[config.mk]
export PLATFORM = asap7
export DESIGN_NAME = alu_ctrl
export DESIGN_NICKNAME = d
export VERILOG_FILES = /design/src/rtl/alu_pkg.sv /design/src/rtl/alu_ctrl_regfile.sv /design/src/rtl/alu_ctrl.sv
export SDC_FILE = /design/constraint.sdc
export NUM_CORES = 1
export LEC_CHECK = 0
export ABC_AREA = 1
export BUFFER_PORTS_ARGS = -buffer_cell BUFx2_ASAP7_75t_R
export CAP_MARGIN = 15
export CORE_MARGIN = 1
export CORE_UTILIZATION = 40
export CORNER = BC
export CTS_BUF_LIST = BUFx4_ASAP7_75t_R BUFx8_ASAP7_75t_R
export DETAILED_ROUTE_END_ITERATION = 7
export GPL_TIMING_DRIVEN = 0
export MAX_ROUTING_LAYER = M5
export SYNTH_ARGS = -nofsm -noshare
export SYNTH_HDL_FRONTEND = slang
export SYNTH_SLANG_ARGS = --single-unit
export TNS_END_PERCENT = 30
[constraint.sdc]
# times in ps, capacitances in fF
create_clock -name clk -period 490 [get_ports clk]
set_clock_uncertainty 5 [all_clocks]
set_input_delay 98 -clock clk [delete_from_list [all_inputs] [get_ports clk]]
set_output_delay 98 -clock clk [all_outputs]
set_load 1 [all_outputs]
[src/rtl/alu_pkg.sv]
// alu_pkg: shared definitions for the ALU and its instruction-side controller.
// Holds the 4-bit ALU opcode encoding, the instruction op codes that do not map
// one-to-one onto ALU opcodes, the instruction field positions, the controller
// state encoding and a small decode helper.
package alu_pkg;

  // ALU opcode encoding
  localparam logic [3:0] OP_ADD   = 4'b0000;
  localparam logic [3:0] OP_SUB   = 4'b0001;
  localparam logic [3:0] OP_AND   = 4'b0010;
  localparam logic [3:0] OP_OR    = 4'b0011;
  localparam logic [3:0] OP_NOR   = 4'b0100;
  localparam logic [3:0] OP_XOR   = 4'b0101;
  localparam logic [3:0] OP_XNOR  = 4'b0110;
  localparam logic [3:0] OP_NAND  = 4'b0111;
  localparam logic [3:0] OP_PASSA = 4'b1000;
  localparam logic [3:0] OP_PASSB = 4'b1001;
  localparam logic [3:0] OP_ZERO  = 4'b1010;

  // Instruction op codes outside the direct ALU range
  localparam logic [3:0] I_CMP = 4'b1011;
  localparam logic [3:0] I_LDI = 4'b1111;

  // Instruction field bit positions
  localparam int F_OP_HI  = 15;
  localparam int F_OP_LO  = 12;
  localparam int F_RD_HI  = 11;
  localparam int F_RD_LO  = 10;
  localparam int F_RS1_HI = 9;
  localparam int F_RS1_LO = 8;
  localparam int F_RS2_HI = 7;
  localparam int F_RS2_LO = 6;
  localparam int F_IMM_HI = 7;
  localparam int F_IMM_LO = 0;

  // Register file geometry
  localparam int NUM_REGS = 4;
  localparam int REG_AW   = 2;

  typedef enum logic [2:0] {
    ST_IDLE   = 3'd0,
    ST_DECODE = 3'd1,
    ST_ISSUE  = 3'd2,
    ST_WAIT   = 3'd3,
    ST_WB     = 3'd4
  } state_t;

  typedef enum logic [1:0] {
    K_ALU = 2'd0,
    K_CMP = 2'd1,
    K_LDI = 2'd2,
    K_ILL = 2'd3
  } kind_t;

  // Classify an instruction op code into its execution kind
  function automatic kind_t decode_kind(input logic [3:0] op);
    kind_t k;
    case (op)
      I_CMP:         k = K_CMP;
      I_LDI:         k = K_LDI;
      4'b1100,
      4'b1101,
      4'b1110:       k = K_ILL;
      default:       k = K_ALU;   // 0000..1010 map straight onto the ALU
    endcase
    return k;
  endfunction

endpackage

[src/rtl/alu_ctrl_regfile.sv]
// alu_ctrl_regfile: 4 x WIDTH register file for the ALU controller.
// Ports: clk/rst (async active-high, clears all registers), one write port
// (we/waddr/wdata), two combinational operand read ports (raddr_a/rdata_a,
// raddr_b/rdata_b) and one combinational debug read port (dbg_addr/dbg_data).
module alu_ctrl_regfile
  import alu_pkg::*;
#(
  parameter int WIDTH = 8
) (
  input  logic              clk,
  input  logic              rst,
  input  logic              we,
  input  logic [REG_AW-1:0] waddr,
  input  logic [WIDTH-1:0]  wdata,
  input  logic [REG_AW-1:0] raddr_a,
  output logic [WIDTH-1:0]  rdata_a,
  input  logic [REG_AW-1:0] raddr_b,
  output logic [WIDTH-1:0]  rdata_b,
  input  logic [REG_AW-1:0] dbg_addr,
  output logic [WIDTH-1:0]  dbg_data
);

  logic [WIDTH-1:0] regs_r [NUM_REGS];

  // Register storage with single write port
  always_ff @(posedge clk or posedge rst) begin
    if (rst) begin
      for (int i = 0; i < NUM_REGS; i++) begin
        regs_r[i] <= {WIDTH{1'b0}};
      end
    end else if (we) begin
      regs_r[waddr] <= wdata;
    end
  end

  assign rdata_a  = regs_r[raddr_a];
  assign rdata_b  = regs_r[raddr_b];
  assign dbg_data = regs_r[dbg_addr];

endmodule

[src/rtl/alu_ctrl.sv]
// alu_ctrl: instruction-side initiator for the ALU opcode interface.
// Accepts 16-bit instructions (instr_valid/instr_ready), decodes them to the
// ALU opcode encoding, issues operands from the register file for one cycle
// (alu_req/alu_opcode/alu_a/alu_b), waits ALU_LAT cycles, captures
// alu_result/alu_cout and writes back the result plus Z/C flags (flag_z/flag_c).
// illegal pulses for one cycle on an undefined op; busy is high outside IDLE;
// dbg_addr/dbg_data give a combinational view of the register file.
module alu_ctrl
  import alu_pkg::*;
#(
  parameter int WIDTH   = 8,
  parameter int ALU_LAT = 1
) (
  input  logic              clk,
  input  logic              rst,
  input  logic              instr_valid,
  output logic              instr_ready,
  input  logic [15:0]       instr,
  output logic              alu_req,
  output logic [3:0]        alu_opcode,
  output logic [WIDTH-1:0]  alu_a,
  output logic [WIDTH-1:0]  alu_b,
  input  logic [WIDTH-1:0]  alu_result,
  input  logic              alu_cout,
  output logic              flag_z,
  output logic              flag_c,
  output logic              illegal,
  output logic              busy,
  input  logic [REG_AW-1:0] dbg_addr,
  output logic [WIDTH-1:0]  dbg_data
);

  localparam logic [2:0] LAT_INIT = 3'(ALU_LAT - 1);

  state_t           state_r, state_nx_s;
  logic [15:0]      instr_r;
  kind_t            kind_s;
  logic [2:0]       cnt_r;
  logic [WIDTH-1:0] res_r;
  logic             cout_r;
  logic             alu_req_r, illegal_r, flag_z_r, flag_c_r;
  logic [3:0]       alu_opcode_r;
  logic [WIDTH-1:0] alu_a_r, alu_b_r;
  logic [WIDTH-1:0] rdata_a_s, rdata_b_s, imm_ext_s, wdata_s;
  logic             accept_s, load_issue_s, rf_we_s, flag_we_s, ill_set_s;

  assign kind_s    = decode_kind(instr_r[F_OP_HI:F_OP_LO]);
  // The size cast zero-extends for WIDTH>8 and truncates for WIDTH<8
  assign imm_ext_s = WIDTH'(instr_r[F_IMM_HI:F_IMM_LO]);

  alu_ctrl_regfile #(.WIDTH(WIDTH)) u_regfile (
    .clk      (clk),
    .rst      (rst),
    .we       (rf_we_s),
    .waddr    (instr_r[F_RD_HI:F_RD_LO]),
    .wdata    (wdata_s),
    .raddr_a  (instr_r[F_RS1_HI:F_RS1_LO]),
    .rdata_a  (rdata_a_s),
    .raddr_b  (instr_r[F_RS2_HI:F_RS2_LO]),
    .rdata_b  (rdata_b_s),
    .dbg_addr (dbg_addr),
    .dbg_data (dbg_data)
  );

  // FSM state register
  always_ff @(posedge clk or posedge rst) begin
    if (rst) begin
      state_r <= ST_IDLE;
    end else begin
      state_r <= state_nx_s;
    end
  end

  // FSM next-state logic
  always_comb begin
    state_nx_s = state_r;
    case (state_r)
      ST_IDLE:   state_nx_s = instr_valid ? ST_DECODE : ST_IDLE;
      ST_DECODE: begin
        case (kind_s)
          K_ALU, K_CMP: state_nx_s = ST_ISSUE;
          K_LDI:        state_nx_s = ST_WB;
          default:      state_nx_s = ST_IDLE;
        endcase
      end
      ST_ISSUE:  state_nx_s = ST_WAIT;
      ST_WAIT:   state_nx_s = (cnt_r == 3'd0) ? ST_WB : ST_WAIT;
      ST_WB:     state_nx_s = ST_IDLE;
      default:   state_nx_s = ST_IDLE;
    endcase
  end

  // FSM output decode: per-state strobes for the datapath registers
  always_comb begin
    accept_s     = 1'b0;
    load_issue_s = 1'b0;
    rf_we_s      = 1'b0;
    flag_we_s    = 1'b0;
    ill_set_s    = 1'b0;
    wdata_s      = res_r;
    case (state_r)
      ST_IDLE:   accept_s = instr_valid;
      ST_DECODE: begin
        // Operands are captured on the edge into ISSUE; every earlier
        // writeback has already landed, so dependent instructions see it.
        load_issue_s = (kind_s == K_ALU) || (kind_s == K_CMP);
        ill_set_s    = (kind_s == K_ILL);
      end
      ST_WB: begin
        rf_we_s   = (kind_s == K_ALU) || (kind_s == K_LDI);
        flag_we_s = (kind_s == K_ALU) || (kind_s == K_CMP);
        wdata_s   = (kind_s == K_LDI) ? imm_ext_s : res_r;
      end
      default: accept_s = 1'b0;
    endcase
  end

  // Datapath registers: instruction latch, issue outputs, latency counter,
  // captured ALU response, flags and illegal pulse
  always_ff @(posedge clk or posedge rst) begin
    if (rst) begin
      instr_r      <= 16'h0000;
      alu_req_r    <= 1'b0;
      alu_opcode_r <= 4'b0000;
      alu_a_r      <= {WIDTH{1'b0}};
      alu_b_r      <= {WIDTH{1'b0}};
      cnt_r        <= 3'd0;
      res_r        <= {WIDTH{1'b0}};
      cout_r       <= 1'b0;
      flag_z_r     <= 1'b0;
      flag_c_r     <= 1'b0;
      illegal_r    <= 1'b0;
    end else begin
      if (accept_s) begin
        instr_r <= instr;
      end
      alu_req_r <= load_issue_s;
      if (load_issue_s) begin
        alu_opcode_r <= (kind_s == K_CMP) ? OP_SUB : instr_r[F_OP_HI:F_OP_LO];
        alu_a_r      <= rdata_a_s;
        alu_b_r      <= rdata_b_s;
      end
      if (state_r == ST_ISSUE) begin
        cnt_r <= LAT_INIT;
      end else if ((state_r == ST_WAIT) && (cnt_r != 3'd0)) begin
        cnt_r <= cnt_r - 3'd1;
      end
      if ((state_r == ST_WAIT) && (cnt_r == 3'd0)) begin
        res_r  <= alu_result;
        cout_r <= alu_cout;
      end
      if (flag_we_s) begin
        flag_z_r <= (res_r == {WIDTH{1'b0}});
        flag_c_r <= cout_r;
      end
      illegal_r <= ill_set_s;
    end
  end

  assign instr_ready = (state_r == ST_IDLE) && !rst;
  assign busy        = (state_r != ST_IDLE);
  assign alu_req     = alu_req_r;
  assign alu_opcode  = alu_opcode_r;
  assign alu_a       = alu_a_r;
  assign alu_b       = alu_b_r;
  assign flag_z      = flag_z_r;
  assign flag_c      = flag_c_r;
  assign illegal     = illegal_r;

endmodule
==> summary.md, run 1 <==
| Metric | Value |
|---|---|
| Status | complete, no violations |
| Die H | 15.67 µm |
| DRC Markers | 0 |
| Placed insts | 791 |
| Internal reg-to-reg setup slack | ~270 ps |
| Pwr dens | roughly 17,000 nW/µm² |
| M2 Usage GRT | 0.1787 |
| Netlist cell types | 28 |
| Clk pwr share | 0.107 |
| Synthesis-to-finish area growth | 18.32% |
| Most frequent cells in the layout | 87 x DFFASRHQNx1, 87 x TIEHIx1, 82 x INVx1 |
| HP Class | reg2reg |
| Clk slew on worst S/H paths | about 22 ps |
| Cell leakage power | approximately 40 nW |
| Number of synthesized register bits | 87 |
| Syn avg cell area | about 0.14 µm² |
| Hold path depth | 1 |
| Synth warn | 1 |
| Routed wire per std cell | 1.839 µm |
| Pint | approximately 0.00084 W |
| Fin crit period | ~340 ps |
| TritonCTS sink count | 87 |
| # Post-CTS Setup Buffers | 0 |
| Port Buf Inserts | 60 |
| Hold Path Origin | alu_b[6] |
| Nets@finish | roughly 730 |
| Die Wd | between 15 and 20 µm |
| Simple-gate portion of the synthesized area | 0.1588 |
| Post-DP HPWL | ~1.2 mm |
| WL M4 | roughly 89 µm |
| Final antenna-violating net count | 0 |
| Worst-Margin Slew | around 76 ps |
| Final wirelength | about 1.5 mm |
| Reg2reg start | instr_r[13] |
| M2 wire length | about 610 µm |
| Design Area, Final | roughly 90 µm² |
| Placed inst area | between 80 and 90 µm² |
| Max cap viols | 0 |
| Switch share | 0.4376 |
| GRT Util Overall | 0.09927 |
| IO Pins | 64 |
| Compound-Gate Fraction of Synth Area | 0.3059 |
| Clock Tree Buf Depth | 2 |
| Ant diodes | 0 |
| Vias in the first global route | 4,731 |
| Routability cong. | 0.6017 |
| CP required | 387 ps |
| Root buf cell | BUFx4 |
| GRT overflow | 0 |
| Crit-path max FO | 39 |
| Slew Viols, Final | 0 |
| Gate Count Post-Synth | 543 |
| Critical path class | in2out |
| Reg power frac | 0.350 |
| Share of layout cells above drive strength 1 | 0.3013 |
| M3 WL | ~740 µm |
| Sequential area share after synthesis | 0.4413 |
| Largest net degree at the start of global routing | 40 |
| WP data arrival | 232 ps |
| Post-synthesis xor/xnor area fraction | 0.002146 |
| Setup crit end kind | primary output |
| Synth top area cells | DFFASRHQNx1 44%, OA21x2 11%, OAI21x1 11%, NAND2x1 5.9%, AO21x1 5.7% |
| Largest area contributor in the netlist | DFFASRHQNx1 |
| Adder-cell share of the synthesized area | 0 |
| M3 usage | 0.1513 |
| Hold worst-path end | alu_b[6] |
| RSZ-0062 raised after global routing | false |
| M4 usage | 0.01755 |
| CTS tree | done |
| Period utilization | 0.6839 |
| Largest family of logic cells by synthesized area | compound AO/OA/AOI/OAI gates |
| Peak supply drop | roughly 3.6 mV |
| Final setup viols | 0 |
| Hold_ws | between 30 and 40 ps |
| Core ar. | around 180 µm² |
| H-Tree Depth | 3 |
| Fmax | about 3.0 GHz |
| CTS Buf Count | 9 |
| Die footprint | roughly 250 µm² |
| Top Usage Layer GRT | M2 |
| CP Launch Type | input port |
| R2R Path End | u_regfile.regs_r[29] |
| Combinational power share | 0.543 |
| Final Non-Filler Cells | ~810 |
| Post-cts sizing count | 0 |
| Hold_buf cts | 0 |
| Synth top area share | 0.4413 |
| Via count | about 5,000 |
| Site Rows | 50 |
| Cell Area, Synth | 74.74 µm² |
| Violation count after the first detailed-routing iteration | 70 |
| Initial Utilization | 0.4068 |
| Vias/cell | just over 6 |
| Slew HR | 0.7627 |
| First drt pass iteration count | 4 |
| Psw | about 0.00065 W |
| Global-route wire length before repair | between 2 and 2.5 mm |
| Worst R2R Path Depth | 7 |
| Final hold viol count | 0 |
| Worst skew pair latency | roughly 50 ps |
how the worst max path moves through the flow:
stage	startpoint	endpoint	slack, ps	cells after the start
after floorplan	rst	instr_ready	62	2
after global placement	rst	instr_ready	-12	4
after detailed placement	rst	instr_ready	155	6
after CTS	rst	instr_ready	154	6
after global routing	rst	instr_ready	145	6
final	rst	instr_ready	155	6
per-stage QoR:
| step | setup TNS (ps) | worst slack (ps) | power, W | utilization |
|---|---|---|---|---|
| global route | 0 | 145.5 | 0.001550 | 0.4813 |
| detailed placement | 0 | 154.9 | 0.001345 | 0.4706 |
| finish | 0 | 154.9 | 0.001490 | 0.4813 |
| global placement | -12.26 | -12.26 | 0.001335 | 0.4670 |
| CTS | 0 | 154.1 | 0.001498 | 0.4813 |
| floorplan | 0 | 62.04 | 0.001208 | - |
critical path: stages:
cell and delay, ps:
BUFx2 12, INVx2 28, BUFx16f 27, BUFx16f 23
AND2x2 18, BUFx2 13
layer usage:
| metal | vias up | part of all wire |
|---|---|---|
| M1 | 1994 | - |
| M2 | 2776 | 0.41 |
| M3 | 203 | 0.50 |
| M5 | 0 | 0.034 |
| M4 | 49 | 0.060 |
| M6 | 0 | 0 |
| M7 | - | 0 |
layout make-up:
type	count	area [µm²]
plain buffers	29	2.931
clock inverters	7	1.064
fillers	976	95.28
clock buffers	9	0.9185
multi-input cells	339	34.89
repair buffers	62	5.016
inverters	87	3.907
flip-flops and latches	87	32.98
tie cells	87	3.805
well taps	100	2.916
flip-flops by register name, summed over array words and instances, names as in the netlist:
register	count
alu_req	1
flag_z	1
res_r	8
u_regfile.regs_r	32
illegal	1
alu_b	8
state_r	3
flag_c	1
cout_r	1
instr_r	16
alu_a	8
cnt_r	3
alu_opcode	4
cells by family after synthesis:
logic type      after synthesis
flops                        87
simple gates                120
xor+xnor                      1
other cells                   1
compound gates              218
buf+inv                     116
synthesized netlist by cell type:
cell and instances:
AND2x2 1, AND3x1 12, AND4x1 2, AND5x1 1, AO21x1 49, AOI21x1 19, BUFx12f 3, BUFx2 18
BUFx3 5, BUFx4 1, BUFx6f 2, DFFASRHQNx1 87, INVx1 83, INVx2 3, INVx4 1, NAND2x1 50
NAND2x2 1, NAND3x1 3, NOR2x1 28, NOR2x2 17, OA21x2 80, OAI21x1 69, OAI22x1 1, OR2x2 1
OR3x1 1, OR4x1 3, TIEHIx1 1, XOR2x2 1
power by group through the flow:
stage          Clock [W]  Combinational [W]  Sequential (W)
2_1_floorplan          0           0.000693        0.000516
3_3_place_gp           0           0.000804        0.000530
3_5_place_dp           0           0.000814        0.000530
4_1_cts         0.000161           0.000815        0.000522
5_1_grt         0.000169           0.000851        0.000529
6_report        0.000159           0.000810        0.000521
(Power assumes the default switching activity.)
==> inputs of run 2 (changes only) <==
Settings changed: ABC_AREA 1 to 0.
Clock period 490 ps to 330 ps, I/O delays scaled along.
==> summary.md, run 2 <==
| Metric | Value |
|---|---|
| HP Class | in2async |
| Netlist cell types | 31 (+11%) |
| Internal reg-to-reg setup slack | 124 ps (-141 ps) |
| IO Pins | 64 (unchanged) |
| Final setup viols | 0 (unchanged) |
| Sequential area share after synthesis | 0.4588 (+0.01754) |
| Pwr dens | 27,170 nW/µm² (+61%) |
| Final Non-Filler Cells | 771 (-4.5%) |
| Most frequent cells after synthesis | 87 x DFFASRHQNx1, 63 x INVx1, 62 x NAND2x1, 53 x OA21x2, 50 x AO21x1 |
| Setup_tns | 0 ps (unchanged) |
| Largest area contributor in the netlist | DFFASRHQNx1 |
| CP Launch Type | flip-flop |
| Placed insts | 755 (-4.6%) |
| Slew HR | 0.7997 (+0.03702) |
| WP data arrival | 185 ps (-47 ps) |
| Port Buf Inserts | 62 (+3.3%) |
| Initial Utilization | 0.4073 (+0.0005092) |
| Via count | 5,149 (+2.5%) |
| CP required | 259 ps (-128 ps) |
| Cell leakage power | 41.01 nW (+0.58%) |
| Max cap viols | 0 (unchanged) |
| Routed wire per std cell | 1.947 µm (+5.9%) |
| Global-route wire length before repair | 2.408 mm (+1.2%) |
| Placed inst area | 83.67 µm² (-3.2%) |
| # Post-CTS Setup Buffers | 0 (unchanged) |
| Slew Viols, Final | 0 (unchanged) |
| Most frequent cells in the layout | 87 x DFFASRHQNx1, 87 x TIEHIx1, 76 x BUFx2 |
| Slowest stage delay, CP | 50 ps (+22 ps) |
| Die H | 15.41 µm (-1.7%) |
| Hold_buf cts | 0 (unchanged) |
| CTS tree | done |
| Final worst slack | 74.30 ps (-80.59 ps) |
| Critical path class | reg2out |
| Ant diodes | 0 (unchanged) |
| Root buf cell | BUFx4 |
| Slowest CP cell | DFFASRHQNx1 |
| Number of synthesized register bits | 87 (unchanged) |
| GRT overflow | 0 (unchanged) |
| DRC Markers | 0 (unchanged) |
| Hold_ws | 20.97 ps (-11.98 ps) |
| Core ar. | 176.5 µm² (-3.9%) |
| Vias/cell | 6.678 (+7.3%) |
| Worst slack, placed | 77.06 ps (-77.88 ps) |
| Peak supply drop | 5.962 mV (+67%) |
| Period utilization | 0.7749 |
| Design Area, Final | 85.32 µm² (-3.5%) |
| H-Tree Depth | 3 (unchanged) |
| Final antenna-violating net count | 0 (unchanged) |
| Worst skew pair latency | 49 ps (-2 ps) |
| Gate Count Post-Synth | 507 (-6.6%) |
| Final hold viol count | 0 (unchanged) |
| Post-synth ARST share | 1.000 (unchanged) |
| RSZ-0062 raised after global routing | false |
| Worst-path cell chain | BUFx6f > AND3x1 > BUFx6f > AND2x2 > BUFx2 |
| GRT Util Overall | 0.1020 (+0.002749) |
| Worst-Margin Slew | 64.09 ps (-11.85 ps) |
| Largest net degree at the start of global routing | 43 (+7.5%) |
| Synth top area share | 0.4588 (+0.01754) |
| Syn avg cell area | 0.1418 µm² (+3.0%) |
| First drt pass iteration count | 4 (unchanged) |
| Most common flop cell mapped by yosys | DFFASRHQNx1 |
| Fin crit period | 255.7 ps |
| Fmax | between 3 and 4 GHz |
| Reg with most FFs | u_regfile.regs_r |
| Nets@finish | 698 (-4.6%) |
| Clk slew on worst S/H paths | 20 ps (-2 ps) |
| Status | complete, no violations |
| Synthesis-to-finish area growth | 18.70% |
| Post-cts sizing count | 0 (unchanged) |
| Crit-path max FO | 10 (-74%) |
| Final wirelength | 1.501 mm (+1.1%) |
| Violation count after the first detailed-routing iteration | 121 (+73%) |
| Die footprint | 237.3 µm² (-3.3%) |
| Synth top area cells | DFFASRHQNx1 46%, NAND2x1 7.5%, OA21x2 7.5%, OA211x2 6.5%, AO21x1 6.1% |
| TritonCTS sink count | 87 (unchanged) |
| Max reg flops | 32 (unchanged) |
| Share of layout cells above drive strength 1 | 0.3432 (+0.04197) |
| Cell Area, Synth | 71.88 µm² (-3.8%) |
| CTS Buf Count | 9 (unchanged) |
| Most frequent CP cell | BUFx6f |
| Die Wd | 15.41 µm (-1.7%) |
| Most frequent cell after synthesis | DFFASRHQNx1 |
| Post-DP HPWL | 1.198 mm (-2.8%) |
| Routability cong. | 0.5732 (-4.7%) |
| Setup crit end kind | primary output |
| Top flop regs | u_regfile.regs_r x32, instr_r x16 |
| Site Rows | 49 (-2.0%) |
| Clock Tree Buf Depth | 2 (unchanged) |
| Vias in the first global route | 4,746 (+0.32%) |
| Synth warn | 1 (unchanged) |
[run 2: critical path, delay by kind of cell (launching register included)]
family | cells | cell delay [ps]
flops | 1 | 50
buf+inv | 3 | 48
simple gates | 2 | 36
[run 2: layer usage]
metal  wire, µm  track usage  vias to the layer above
M1            -            -                     1971
M7            0            -                        -
M4          106      0.01712                       37
M3          738       0.1545                      273
M2          613       0.1865                     2868
M6            0            -                        0
M5           43      0.02558                        0
[run 2: worst paths after layout]
check	endpoint	start	cells after the start
setup / recovery	instr_ready	state_r[0]	5
hold / removal	alu_req	rst	2
setup reg to reg	res_r[1]	state_r[2]	6
hold reg to reg	alu_opcode[2]	alu_opcode[2]	1
max in group asynchronous	u_regfile.regs_r[2]	rst	4
min in group clk	instr_r[15]	instr[15]	3
[run 2: logic make-up (layout without fill, tap and decap cells)]
logic type | count (synthesis) | count (layout) | synth area share
AO/OA/AOI/OAI | 192 | 192 | 0.2793
buffers and inverters | 99 | 179 | 0.09209
flip-flops | 87 | 87 | 0.4588
other | 1 | 87 | 0.0006085
AND/OR/NAND/NOR | 128 | 128 | 0.1692
[run 2: final cells by class]
class,count,area [µm²]
Multi-Input combinational cell,320,32.24
Tie cell,87,3.805
Inverter,64,2.843
Timing Repair Buffer,64,5.161
Clock buffer,11,1.268
Fill cell,942,91.14
Buffer,35,3.791
Clock inverter,5,0.3791
Tap cell,98,2.858
Sequential cell,87,32.98
[run 2: where the power goes]
group	switching [W]	internal [W]
Combinational	0.000633	0.000658
Sequential	0.000151	0.000635
Clock	0.000141	0.000100
[run 2: per-stage QoR]
step                      total power (W)  utilization
after floorplan                  0.001867            -
after global placement           0.002074       0.4705
after detailed placement         0.002089       0.4742
after CTS                        0.002324       0.4835
after global routing             0.002405       0.4835
final                            0.002318       0.4835
==> inputs of run 3 (changes only) <==
Settings changed: ABC_AREA 0 to 1.
Clock period 330 ps to 240 ps, I/O delays scaled along.
==> summary.md, run 3 (synthesis results as in run 1) <==
| Metric | Value |
|---|---|
| Status | complete, no violations |
| Design Area, Final | 88.57 µm² (+3.8%) |
| Switch share | 0.4300 (+0.03096) |
| Global-route wire length before repair | 2.450 mm (+1.7%) |
| Fin crit period | approximately 230 ps |
| First drt pass iteration count | 3 (-1) |
| Fmax | between 4 and 5 GHz |
| WP data arrival | 179 ps (-5 ps) |
| Vias in the first global route | 4,990 (+5.1%) |
| CTS tree | done |
| GRT Util Overall | 0.1025 (+0.0005121) |
| Psw | 0.001321 W (+43%) |
| Vias/cell | 6.322 (-5.3%) |
| Post-DP HPWL | 1.255 mm (+4.7%) |
| Crit-path max FO | 10 (unchanged) |
| Share of layout cells above drive strength 1 | 0.3042 (-0.03901) |
| Placed insts | 791 (+4.8%) |
| Clock Tree Buf Depth | 2 (unchanged) |
| Combinational power share | 0.547 (-0.010) |
| Hold worst-path end | res_r[3] |
| Max cap viols | 0 (unchanged) |
| Period utilization | 0.9680 |
| Worst R2R Path Depth | 7 (+1) |
| Most frequent cells in the layout | 87 x DFFASRHQNx1, 87 x TIEHIx1, 82 x INVx1 |
| Site Rows | 50 (+2.0%) |
| Setup crit end kind | primary output |
| Fill cells | 1,018 (+8.1%) |
| Routed wire per std cell | 1.875 µm (-3.7%) |
| Final wirelength | 1.519 mm (+1.2%) |
| Top delay family on crit path | buffers and inverters |
| Clk pwr share | 0.109 (+0.005) |
| H-Tree Depth | 3 (unchanged) |
| Pwr dens | 34,690 nW/µm² (+28%) |
| M3 WL | 769 µm (+4.2%) |
| Final hold viol count | 0 (unchanged) |
| Critical path class | in2out |
| Violation count after the first detailed-routing iteration | 137 (+13%) |
| Slowest stage delay, CP | 29 ps (-21 ps) |
| Clk slew on worst S/H paths | 21 ps (about the same) |
| Slew HR | 0.7345 (-0.06525) |
| Slew Viols, Final | 0 (unchanged) |
| Top flop regs | u_regfile.regs_r x32, instr_r x16 |
| M2 wire length | 608 µm (-0.82%) |
| Hold path depth | 2 |
| Final Non-Filler Cells | 810 (+5.1%) |
| Core ar. | 183.7 µm² (+4.1%) |
| GRT overflow | 0 (unchanged) |
| Peak supply drop | 6.946 mV (+17%) |
| Pint | 0.001751 W (+26%) |
| Most frequent CP cell | BUFx2 |
| Worst-Margin Slew | 84.97 ps (+20.88 ps) |
| R2R Path End | u_regfile.regs_r[18] |
| DRC Markers | 0 (unchanged) |
| Hold_buf cts | 0 (unchanged) |
| Slowest CP cell | BUFx2 |
| CP required | 187 ps (-72 ps) |
| Initial Utilization | 0.4068 (-0.0005092) |
| Hold Path Origin | alu_result[3] |
| Largest net degree at the start of global routing | 42 (-2.3%) |
| Synthesis-to-finish area growth | 18.51% |
| Worst skew pair latency | 49 ps (about the same) |
| Cell leakage power | 41.14 nW (+0.32%) |
| Ant diodes | 0 (unchanged) |
| Worst-path cell chain | BUFx2 > INVx1 > BUFx2 > AO21x1 > AO21x1 > NAND2x1 > BUFx2 |
| Die Wd | 15.67 µm (+1.7%) |
| WL M4 | 90 µm (-15%) |
| Routability cong. | 0.6051 (+5.6%) |
| Port Buf Inserts | 60 (-3.2%) |
| Max reg flops | 32 (unchanged) |
| Worst Path Buf+Inv | 4 (+1) |
| HP Class | in2reg |
| Reg2reg start | instr_r[13] |
| CP Launch Type | input port |
| Reg power frac | 0.343 (+0.004) |
| Final antenna-violating net count | 0 (unchanged) |
| CTS Buf Count | 9 (unchanged) |
| Root buf cell | BUFx4 |
| Final setup viols | 0 (unchanged) |
| Internal reg-to-reg setup slack | 17 ps (-107 ps) |
| Via count | 5,121 (-0.54%) |
| Nets@finish | 735 (+5.3%) |
| IO Pins | 64 (unchanged) |
| Die H | 15.67 µm (+1.7%) |
| Die footprint | 245.5 µm² (+3.5%) |
| TritonCTS sink count | 87 (unchanged) |
| RSZ-0062 raised after global routing | false |
| Placed inst area | 86.44 µm² (+3.3%) |
| Reg with most FFs | u_regfile.regs_r |
-- run 3: changes by cell type in the layout (fill, tap and decap cells not counted), sizes merged, moves of 8 or more --
cell,previous run,this run
NAND2,66,51
AND3,2,12
OAI21,26,69
OR3,20,1
AO21,58,49
AOI21,11,19
NOR2,13,45
INV,69,90
OA21,53,80
AND5,9,1
OA211,40,0
-- run 3: power by group through the flow --
stage                     registers [W]  clock network (W)  logic, W
after global placement          0.00108                  0   0.00164
after floorplan                 0.00105                  0   0.00141
final                           0.00105           0.000336   0.00168
after global routing            0.00107           0.000359   0.00176
after detailed placement        0.00108                  0   0.00167
after CTS                       0.00106           0.000341   0.00168
-- run 3: repair_timing --
action                     4_1_cts  5_1_grt
setup endpoints to repair        2        1
gates resized for setup          0        1
setup buffers                    2        1
gates cloned                     0        0
-- run 3: layout make-up --
type,instances,area (µm²),area share
Multi-Input combinational cell,339,34.89,0.3939
Sequential cell,87,32.98,0.3723
Timing Repair Buffer,65,5.278,0.05959
Inverter,87,3.907,0.04412
Tie cell,87,3.805,0.04296
Buffer,29,2.945,0.03325
Tap cell,100,2.916,0.03292
Clock buffer,12,1.298,0.01465
Clock inverter,4,0.5540,0.006255
-- run 3: how the worst max path moves through the flow --
stage	from	endpoint	cells after the start
6_report	dbg_addr[0]	dbg_data[5]	7
4_1_cts	state_r[1]	instr_ready	4
3_5_place_dp	dbg_addr[0]	dbg_data[6]	7
5_1_grt	state_r[1]	instr_ready	4
2_1_floorplan	rst	instr_ready	2
3_3_place_gp	rst	instr_ready	4
-- run 3: per-stage QoR --
| stage | hold WS (ps) | utilization | total power (W) | worst slack (ps) | setup TNS, ps |
|---|---|---|---|---|---|
| final | 5.319 | 0.4821 | 0.003073 | 7.687 | 0 |
| after global routing | 1.718 | 0.4821 | 0.003193 | 3.275 | 0 |
| after CTS | 3.211 | 0.4816 | 0.003082 | 2.664 | 0 |
| after detailed placement | 33.29 | 0.4706 | 0.002748 | 10.72 | 0 |
| after global placement | 32.92 | 0.4671 | 0.002723 | -37.48 | -37.48 |
| after floorplan | 31.87 | - | 0.002465 | 11.60 | 0 |
-- run 3: worst reg2reg max path, stage by stage, from the launching register on --
cell         delay [ps]
DFFASRHQNx1          60
NOR2x2               25
NAND2x2              23
OR2x2                27
BUFx6f               16
OAI21x1              23
NOR2x1               21
NOR2x2                9
-- run 3: routing by layer --
metal	track usage	vias to the layer above	part of all wire
M3	0.1631	222	0.51
M6	-	0	0
M4	0.01530	51	0.059
M5	0.02762	0	0.034
M2	0.1773	2848	0.40
M1	-	2000	-
M7	-	-	0
